`src/rtl/button_debounce.sv`:
```
// -----------------------------------------------------------------------------
// button_debounce
//
// Purpose:
//   Turns a raw, bouncing push-button or switch level into a clean registered
//   level. The raw input is synchronised first. A new level is accepted only
//   after STABLE_CYCLES consecutive synchronised samples agree with it. Every
//   qualification attempt that gets abandoned is counted in a saturating
//   8-bit glitch counter.
//
// Parameters:
//   STABLE_CYCLES - consecutive synchronised samples needed to accept a
//                   level change (2..65535)
//   SYNC_STAGES   - depth of the input synchroniser chain (2..4)
//
// Ports:
//   clk        - single clock; all state changes on its rising edge
//   rst        - synchronous, active-high reset
//   btn_in     - raw asynchronous button level
//   db_out     - registered debounced level
//   db_busy    - high while a candidate level change is being qualified
//   glitch_cnt - saturating count of aborted level changes
// -----------------------------------------------------------------------------
module button_debounce #(
    parameter int STABLE_CYCLES = 1000,
    parameter int SYNC_STAGES   = 2
) (
    input  logic       clk,
    input  logic       rst,
    input  logic       btn_in,
    output logic       db_out,
    output logic       db_busy,
    output logic [7:0] glitch_cnt
);

    localparam int CNT_W = $clog2(STABLE_CYCLES + 1);
    localparam logic [CNT_W-1:0] CNT_ONE  = CNT_W'(1);
    localparam logic [CNT_W-1:0] CNT_LAST = CNT_W'(STABLE_CYCLES - 1);

    // Parameter sanity: a bad configuration stops elaboration instead of
    // quietly building a debouncer that cannot work.
    if (STABLE_CYCLES < 2 || STABLE_CYCLES > 65535) begin : g_bad_stable_cycles
        $error("button_debounce: STABLE_CYCLES must be in 2..65535");
    end
    if (SYNC_STAGES < 2 || SYNC_STAGES > 4) begin : g_bad_sync_stages
        $error("button_debounce: SYNC_STAGES must be in 2..4");
    end

    typedef enum logic [1:0] {
        STABLE_LO = 2'd0,
        WAIT_HI   = 2'd1,
        STABLE_HI = 2'd2,
        WAIT_LO   = 2'd3
    } state_t;

    logic [SYNC_STAGES-1:0] sync_q, sync_d;
    state_t                 state_q, state_d;
    logic [CNT_W-1:0]       cnt_q, cnt_d;
    logic                   db_out_q, db_out_d;
    logic [7:0]             glitch_q, glitch_d;
    logic [7:0]             glitch_inc;
    logic                   s;

    // Only the last synchroniser stage is allowed to feed the rest of the
    // logic, so no other path ever sees the raw asynchronous input.
    assign s = sync_q[SYNC_STAGES-1];

    // Next-state logic for the synchroniser and the qualification FSM. The
    // counter counts samples that agree with the candidate level. A single
    // disagreeing sample sends the FSM back to the stable state it came from
    // and keeps no partial credit. The counter tops out at STABLE_CYCLES-1,
    // where the level change completes, so it can never wrap.
    always_comb begin
        sync_d     = {sync_q[SYNC_STAGES-2:0], btn_in};
        state_d    = state_q;
        cnt_d      = cnt_q;
        db_out_d   = db_out_q;
        glitch_d   = glitch_q;
        glitch_inc = (glitch_q == 8'hFF) ? glitch_q : glitch_q + 8'd1;

        case (state_q)
            STABLE_LO: begin
                if (s) begin
                    state_d = WAIT_HI;
                    cnt_d   = CNT_ONE;
                end else begin
                    cnt_d = '0;
                end
            end
            WAIT_HI: begin
                if (!s) begin
                    state_d  = STABLE_LO;
                    cnt_d    = '0;
                    glitch_d = glitch_inc;
                end else if (cnt_q == CNT_LAST) begin
                    state_d  = STABLE_HI;
                    db_out_d = 1'b1;
                    cnt_d    = '0;
                end else begin
                    cnt_d = cnt_q + CNT_ONE;
                end
            end
            STABLE_HI: begin
                if (!s) begin
                    state_d = WAIT_LO;
                    cnt_d   = CNT_ONE;
                end else begin
                    cnt_d = '0;
                end
            end
            WAIT_LO: begin
                if (s) begin
                    state_d  = STABLE_HI;
                    cnt_d    = '0;
                    glitch_d = glitch_inc;
                end else if (cnt_q == CNT_LAST) begin
                    state_d  = STABLE_LO;
                    db_out_d = 1'b0;
                    cnt_d    = '0;
                end else begin
                    cnt_d = cnt_q + CNT_ONE;
                end
            end
            default: begin
                // Corrupted state register: fall back to a known idle low.
                state_d  = STABLE_LO;
                cnt_d    = '0;
                db_out_d = 1'b0;
            end
        endcase
    end

    // All state lives in this one register block. Reset wins over
    // everything, including a half-finished qualification, and an attempt
    // abandoned this way is not counted as a glitch.
    always_ff @(posedge clk) begin
        if (rst) begin
            sync_q   <= '0;
            state_q  <= STABLE_LO;
            cnt_q    <= '0;
            db_out_q <= 1'b0;
            glitch_q <= 8'd0;
        end else begin
            sync_q   <= sync_d;
            state_q  <= state_d;
            cnt_q    <= cnt_d;
            db_out_q <= db_out_d;
            glitch_q <= glitch_d;
        end
    end

    assign db_out     = db_out_q;
    assign db_busy    = (state_q == WAIT_HI) || (state_q == WAIT_LO);
    assign glitch_cnt = glitch_q;

endmodule

```
`config.mk`:
```
export PLATFORM = asap7
export DESIGN_NAME = button_debounce
export DESIGN_NICKNAME = d
export VERILOG_FILES = /design/src/rtl/button_debounce.sv
export SDC_FILE = /design/constraint.sdc
export NUM_CORES = 1
export LEC_CHECK = 0
export ABC_AREA = 1
export BUFFER_PORTS_ARGS = -buffer_cell BUFx2_ASAP7_75t_R
export CORE_MARGIN = 3
export CORE_UTILIZATION = 45
export CORNER = WC
export CTS_CLUSTER_SIZE = 8
export DETAILED_ROUTE_END_ITERATION = 8
export PLACE_DENSITY_LB_ADDON = 0.2
export REMOVE_ABC_BUFFERS = 1
export SYNTH_ARGS = -nofsm -noshare
export SYNTH_HDL_FRONTEND = slang
export SYNTH_SLANG_ARGS = --single-unit
```
`constraint.sdc`:
```
# times in ps, capacitances in fF
create_clock -name clk -period 510 [get_ports clk]
set_clock_uncertainty 15 [all_clocks]
set_input_delay 0 -clock clk [delete_from_list [all_inputs] [get_ports clk]]
set_output_delay 0 -clock clk [all_outputs]
set_load 0.5 [all_outputs]
```
### Word level (Yosys, flattened, before mapping)

Index checks and enable logic that the tools add are counted.

* register bits after elaboration: 23
* input port bits: 3
* output and inout bits: 10
* logic and storage cells: 50

* add/sub/neg operators: 2
* eq/ne operators: 15
* mux-type cells: 22
* reductions and logical operators: 6

Operators with widths (number)
* $pmux W10 S4: 1
* $mux W10: 3
* $mux W8: 3
* $ne A2 B2 Y1 const B: 8
* $pmux W8 S2: 1
* $mux W2: 6
* $add A10 B1 Y10 const B: 1
* $eq A10 B10 Y1 const B: 1
* $add A8 B1 Y8 const B: 1
* $eq A8 B8 Y1 const B: 1
* $pmux W2 S4: 1
* $mux W1: 6
* $ne A3 B3 Y1 const B: 2
* $reduce_and A5 Y1: 1
* $eq A2 B2 Y1 const B: 2
* $reduce_and A4 Y1: 1
* $reduce_and A3 Y1: 1
* $eq A2 B1 Y1 const B: 1
* $logic_not A2 Y1: 1
* $pmux W1 S2: 1
* $reduce_bool A2 Y1: 1
* $logic_or A1 B1 Y1: 1

### Logic depth before layout (Yosys ltp)

Gate-level depths: netlist of the first run.

* depth in word-level cells: 4
* depth in mapped cells: 8
* depth with buffers taken out: 8

### Least setup slack after synthesis of the first run

No wires, ideal clock.

* path kind: register -> register
* start: register glitch_q[0], in the netlist glitch_cnt[0]
* end: register glitch_q[0], in the netlist glitch_cnt[0]
* library setup time: 30.0 ps
* arrival time: 316.9 ps
* required time: 465.0 ps
* path slack: 148.1 ps
* stages on the path, launching flop included: 7
* period minus slack after synthesis: 361.9 ps
* cell sequence: DFFHQNx1 > NOR2x2 > NAND3x2 > NOR3x2 > AOI21x1 > OAI21x1 > NOR2x2

* longest elaborated chain between the ends: 4
* elaborated cells between the ends (all ways): 6
* classes of those cells: add/sub (1); eq/ne (1); mux (4)

Ends and longest elaborated chain
* start, declared: RTL line 60 `logic [7:0] glitch_q, glitch_d;`
* start signal, assigned: RTL line 148 `glitch_q <= glitch_d;`
* $add A8 B1 Y8 or $eq A8 B8 Y1 (tied branches): RTL line 79 `glitch_inc = (glitch_q == 8'hFF) ? glitch_q : glitch_q + 8'd1;`
* $mux W8 *: RTL line 79
* $mux W8, on equally long branches: RTL line 112, 91
* $pmux W8 S2 *: RTL line 81 `case (state_q)`

Every way passes the cells marked *; elsewhere a longest branch is shown, timed or not. The select of a mux whose other input is x is not followed.
A chain may end at the register's enable or synchronous reset.

### Worst setup path in the final report of the first run

* start: register glitch_q[0], in the netlist glitch_cnt[0]
* end: register glitch_q[3], in the netlist glitch_cnt[3]

Same word-level chain as after synthesis.

==> out/qor.yml, run 1 <==
seq_area_frac_synth: 0.368
ys.warnings.count: 1
grt_first_pass_wirelength_um: 467
min_from: "rst"
crit_chain: "NOR2x2, NAND3x2, NOR3x2, AOI21x1, NAND2x1, AOI21x1, BUFx2"
worstHoldPathType: "input port to flip-flop"
hold_viol: 0
crit_type: "flip-flop to flip-flop"
wl_um: 263
rows: 22
cts_buffers: 3
tns_ps: 0
grt_start_max_net_pins: 13
routed-wl-m4_um: 21
die_x_um: 12.4
highest_layer: "M5"
slowest_delay_ps: 120
worstSetupStartpointType: "flip-flop"
drv_cap: 0
drtIter0Drc: 18
worst_pin_slew_ps: 116
yosysUniqueCellTypes: 23
worst_path_max_delay_cell: "DFFHQNx1"
crit_path_end_kind: "flip-flop"
cts_resized: 0
fp.dieH_um: 12.4
via_count: 1054
placed_cell_area_um2: 20.2
clk_path_buf_depth: 2
grt_use_total: 0.0235
ys_seq_elements: 23
ir_worst_vdd_uv: 1050
worst_ep_arrival_time_ps: 457
whs_path_depth: 6
postRouteAntennaNets: 0
wl_m2_um: 110
die-area_um2: 153
syn_avg_cell_area_um2: 0.138
clk_latency_ps: 73
cts_root_buffer: "BUFx2"
slew_headroom: 0.636
wl_m3_um: 123
clk_pin_slew_ps: 63
synth.most_common_cell: "DFFHQNx1"
ff2ff_path_depth: 7
syn_area_um2: 18.2
drc: 0
ys.flop_type: "DFFHQNx1"
clock-sinks: 23
rsz0062_at_grt: "false"
p_per_area_mw_per_mm2: 3080
async_flop_share: 0
crit_required_ps: 556
insertedDiodeCount: 0
yosysTopAreaCellShare: 0.368
wire_per_inst_um: 1.33
critPathLaunch: "glitch_cnt[0]$_SDFFE_PP0P_"
grt-ovfl-total: 0
p_leak_nw: 249
min_period_ps: 411
place_ws_ps: 126
period_share: 0.807
hold_ws_ps: 7.40
synthToLayoutAreaGrowth_pct: 15.5
dpl.hpwl_um: 211
drive_gt1_frac: 0.370
yosysTopAreaCell: "DFFHQNx1"
gp_congestion: 0.483
syn_inst: 132
final_nets: 158
cts_tree: "done"
crit_fanout: 7
layout_setup_ws_ps: 98.5
setup_viol: 0
cpMostUsedCell: "AOI21x1"
ioPinCount: 13
dr.pass1.iters: 2
max_freq_mhz: 2430
r2r_setup_slack_ps: 99
crit-reg2reg-launch: "glitch_cnt[0]$_SDFFE_PP0P_"
cts_setup_buffers: 0
whs_endpoint: "state_q[1]$_SDFFE_PP0P_"
ys_top_cells_by_count: "DFFHQNx1 (23), NOR2x1 (19), NAND2x1 (17), INVx1 (14), AOI21x1 (10)"
portBuffers: 12
viasPerCell: 5.32
fin_area_um2: 21.0
postLayoutCoreUtil: 0.560
initial_utilization: 0.485
htree_levels: 1
status: "complete, no violations"
finalMaxSlewViolations: 0
grt_pass1_vias: 1074
synthTopCellsByArea: "DFFHQNx1 (37%), NOR2x1 (9.1%), NAND2x1 (8.2%)"
reg2reg_to: "glitch_cnt[3]$_SDFFE_PP0P_"
core_area_um2: 37.5
-- repair_timing --
| item | 4_1_cts | 5_1_grt |
|---|---|---|
| hold buffers | 7 | 0 |
| hold endpoints to repair | 9 | 0 |
| endpoints found under the setup margin | 0 | 0 |
-- worst max-delay path by stage --
stage	end	slack [ps]	cells after the start
after global routing	glitch_cnt[3]$_SDFFE_PP0P_	78	7
final	glitch_cnt[3]$_SDFFE_PP0P_	99	7
after detailed placement	glitch_cnt[0]$_SDFFE_PP0P_	126	6
after floorplan	glitch_cnt[0]$_SDFFE_PP0P_	148	6
after CTS	glitch_cnt[3]$_SDFFE_PP0P_	98	7
after global placement	glitch_cnt[0]$_SDFFE_PP0P_	132	7
-- critical path: cells and delay by family, from the launching register on --
| kind | cells | cell delay (ps) |
|---|---|---|
| and+or+nand+nor | 4 | 146 |
| buffers and inverters | 1 | 32 |
| AOI/OAI and AO/OA | 2 | 85 |
| DFF | 1 | 120 |
-- state kept, by name (all words and copies together) (netlist names) --
name / cells
state_q: 2
glitch_cnt: 8
cnt_q: 10
db_out: 1
sync_q: 2
-- per-layer routing --
| layer | vias up | global-route usage |
|---|---|---|
| M3 | 27 | 0.0445 |
| M1 | 450 | - |
| M5 | 0 | 0.00691 |
| M2 | 566 | 0.0497 |
| M7 | - | 0 |
| M4 | 11 | 0.0133 |
| M6 | 0 | 0 |
-- cells by family after synthesis --
kind of cell / count (synthesis) / synth area share
flops: 23 / 0.368
compound gates: 22 / 0.139
simple gates: 56 / 0.339
xor+xnor: 10 / 0.0881
buf+inv: 21 / 0.0657
-- layout make-up --
type | instances | area [um2]
inverter | 20 | 1.05
multi-input combinational | 88 | 10.3
clock buffer | 4 | 0.292
timing repair buffer | 19 | 1.39
tap | 44 | 1.28
sequential | 23 | 6.71
fill | 192 | 16.5
-- power by group --
group | switching, mW | total [mW] | internal [mW]
registers | 0.000418 | 0.0425 | 0.0421
clock network | 0.0126 | 0.0189 | 0.00624
logic | 0.00175 | 0.00334 | 0.00141
-- per-stage QoR --
| stage | std cells | power (mW) |
|---|---|---|
| 2_1_floorplan | 131 | 0.0461 |
| 3_5_place_dp | 187 | 0.0471 |
| 6_report | 198 | 0.0648 |
| 5_1_grt | 198 | 0.0667 |
| 3_3_place_gp | 187 | 0.0471 |
| 4_1_cts | 198 | 0.0649 |
-- cell usage in the layout (no fill, tap or decap) --
master    instances
AOI211x1          1
AND4x1            2
AO21x1            1
OA21x2            5
XOR2x2            8
OAI21x1           5
AOI21x1          10
NOR3x2            1
NAND3x1           1
NOR3x1            3
DFFHQNx1         23
NAND2x2           2
BUFx2            23
NOR2x1           19
NAND2x1          17
AND2x2            4
OR3x1             1
INVx1            14
INVx2             5
INVx8             1
NOR2x2            4
XNOR2x2           2
NAND3x2           2
(Power assumes the default switching activity.)
==> run 2, diff against run 1 <==
==> constraint.sdc (replaced) <==
# times in ps, capacitances in fF
create_clock -name clk -period 400 [get_ports clk]
set_clock_uncertainty 15 [all_clocks]
set_input_delay 0 -clock clk [delete_from_list [all_inputs] [get_ports clk]]
set_output_delay 0 -clock clk [all_outputs]
set_load 0.5 [all_outputs]
==> run 2 against run 1 <==
Sequential power up 27%. Core utilization up 1.0 points. Critical endpoint is now glitch_cnt[0]$_SDFFE_PP0P_. Highest routed layer unchanged. Count of clock-buffer cells in the layout unchanged. Sequential share of layout area down 0.59 points.
==> out/qor.yml, run 2 (synthesis gave the netlist of run 1 again) <==
crit_chain: "NOR2x2, NAND2x1, NOR2x1, NAND3x1, OAI21x1, NOR2x1, NOR2x2"
p_leak_nw: 259
reg2reg_to: "glitch_cnt[0]$_SDFFE_PP0P_"
wire_per_inst_um: 1.32
core_area_um2: 37.5
seqPwrFrac: 0.656
ir_worst_vdd_uv: 1310
worstSetupPathDepth: 7
crit_fanout: 6
pwr-share-clk: 0.288
largest_reg_flops: 10
place_ws_ps: 15.3
drive_gt1_frac: 0.390
postRouteAntennaNets: 0
period_share: 0.953
postLayoutCoreUtil: 0.571
critPathLaunch: "glitch_cnt[1]$_SDFFE_PP0P_"
final_common_cell: "BUFx2"
gp_congestion: 0.482
via_count: 1063
final_nets: 163
die_x_um: 12.4
crit_required_ps: 442
placed_cell_area_um2: 20.4
wl_um: 268
worst_pin_slew_ps: 114
crit-reg2reg-launch: "glitch_cnt[1]$_SDFFE_PP0P_"
clk_path_buf_depth: 2
switching_power_uw: 18.6
critPathBufInv: 0
layout_setup_ws_ps: 18.7
grt_pass1_vias: 1071
viasPerCell: 5.24
clk_pin_slew_ps: 61
min_period_ps: 381
crit_path_end_kind: "flip-flop"
fp.dieH_um: 12.4
status: "complete, no violations"
clock-sinks: 23
synthToLayoutAreaGrowth_pct: 17.6
ff2ff_path_depth: 7
multi_input_area_um2: 10.3
dp_cells: 189
grt_use_total: 0.0242
crit_type: "flip-flop to flip-flop"
regMostFlops: "cnt_q"
worstSetupStartpointType: "flip-flop"
ioPinCount: 13
dpl.hpwl_um: 218
grt_first_pass_wirelength_um: 488
tns_ps: 0
cts_tree: "done"
drtIter0Drc: 20
grt_start_max_net_pins: 13
initial_utilization: 0.485
rows: 22
worst_ep_arrival_time_ps: 423
fillCellCount: 209
p_comb_frac: 0.056
die-area_um2: 153
clk_latency_ps: 72
rsz0062_at_grt: "false"
power_uw: 82.5
drv_cap: 0
r2r_setup_slack_ps: 19
insertedDiodeCount: 0
slowest_delay_ps: 110
layout.cells.non_filler: 203
finalMaxSlewViolations: 0
dr.pass1.iters: 2
cts_root_buffer: "BUFx2"
worstHoldPathType: "input port to flip-flop"
p_per_area_mw_per_mm2: 3850
final_cell_mix: "BUFx2 (26), DFFHQNx1 (23), NOR2x1 (19)"
grt-ovfl-total: 0
fin_area_um2: 21.4
slew_headroom: 0.643
seq_area_um2: 6.71
crit_end: "glitch_cnt[0]$_SDFFE_PP0P_"
hold_ws_ps: 7.86
drc: 0
max_freq_mhz: 2620
setup_viol: 0
hold_viol: 0
worst_path_max_delay_cell: "DFFHQNx1"
htree_levels: 1
critical_path.top_delay_family: "simple AND/OR/NAND/NOR gates"
switching_share: 0.225
portBuffers: 12
cts_buffers: 3
power.internal_uw: 63.6
==> run 2: cell count changes in the layout (fill, tap and decap cells not counted), sizes merged <==
cell,previous run,this run
BUF,23,28
==> run 2: how the worst min path moves through the flow <==
stage                     startpoint                         end  slack (ps)  cells after the start
after global placement        btn_in        sync_q[0]$_SDFF_PP0_          22                      2
after global routing          btn_in        sync_q[0]$_SDFF_PP0_           7                      5
after floorplan                  rst  glitch_cnt[1]$_SDFFE_PP0P_         -24                      1
after CTS                        rst     state_q[1]$_SDFFE_PP0P_           5                      6
final                            rst     state_q[1]$_SDFFE_PP0P_           8                      6
after detailed placement      btn_in        sync_q[0]$_SDFF_PP0_          23                      2
==> run 2: worst register-to-register path: cells and delay by family (launching register included) <==
kind	cells	stage delay, ps
DFF	1	110
AOI/OAI and AO/OA	1	59
and+or+nand+nor	6	183
==> run 2: final cells by class <==
class                      instances  share of cell area
sequential                        23               0.313
inverter                          20              0.0490
clock buffer                       4              0.0136
multi-input combinational         88               0.481
timing repair buffer              24              0.0830
tap                               44              0.0599
==> run 2: power groups by stage <==
stage / Clock (mW) / Combinational, mW / Sequential [mW]
after floorplan: 0 / 0.00230 / 0.0565
after global placement: 0 / 0.00369 / 0.0564
after detailed placement: 0 / 0.00372 / 0.0564
after CTS: 0.0245 / 0.00449 / 0.0541
after global routing: 0.0258 / 0.00491 / 0.0541
final: 0.0237 / 0.00463 / 0.0541
==> run 2: metal layers <==
metal | wire length, um | vias up | global-route usage
M2 | 108 | 568 | 0.0490
M7 | 0 | - | 0
M1 | - | 460 | -
M6 | 0 | 0 | 0
M3 | 131 | 27 | 0.0479
M4 | 22 | 8 | 0.0139
M5 | 6 | 0 | 0.00691
==> run 2: what timing repair did <==
action | 4_1_cts | 5_1_grt
gates resized for setup | 0 | 0
hold buffers | 6 | 0
setup buffers | 0 | 4
setup endpoints to repair | 0 | 2
hold endpoints to repair | 10 | 0
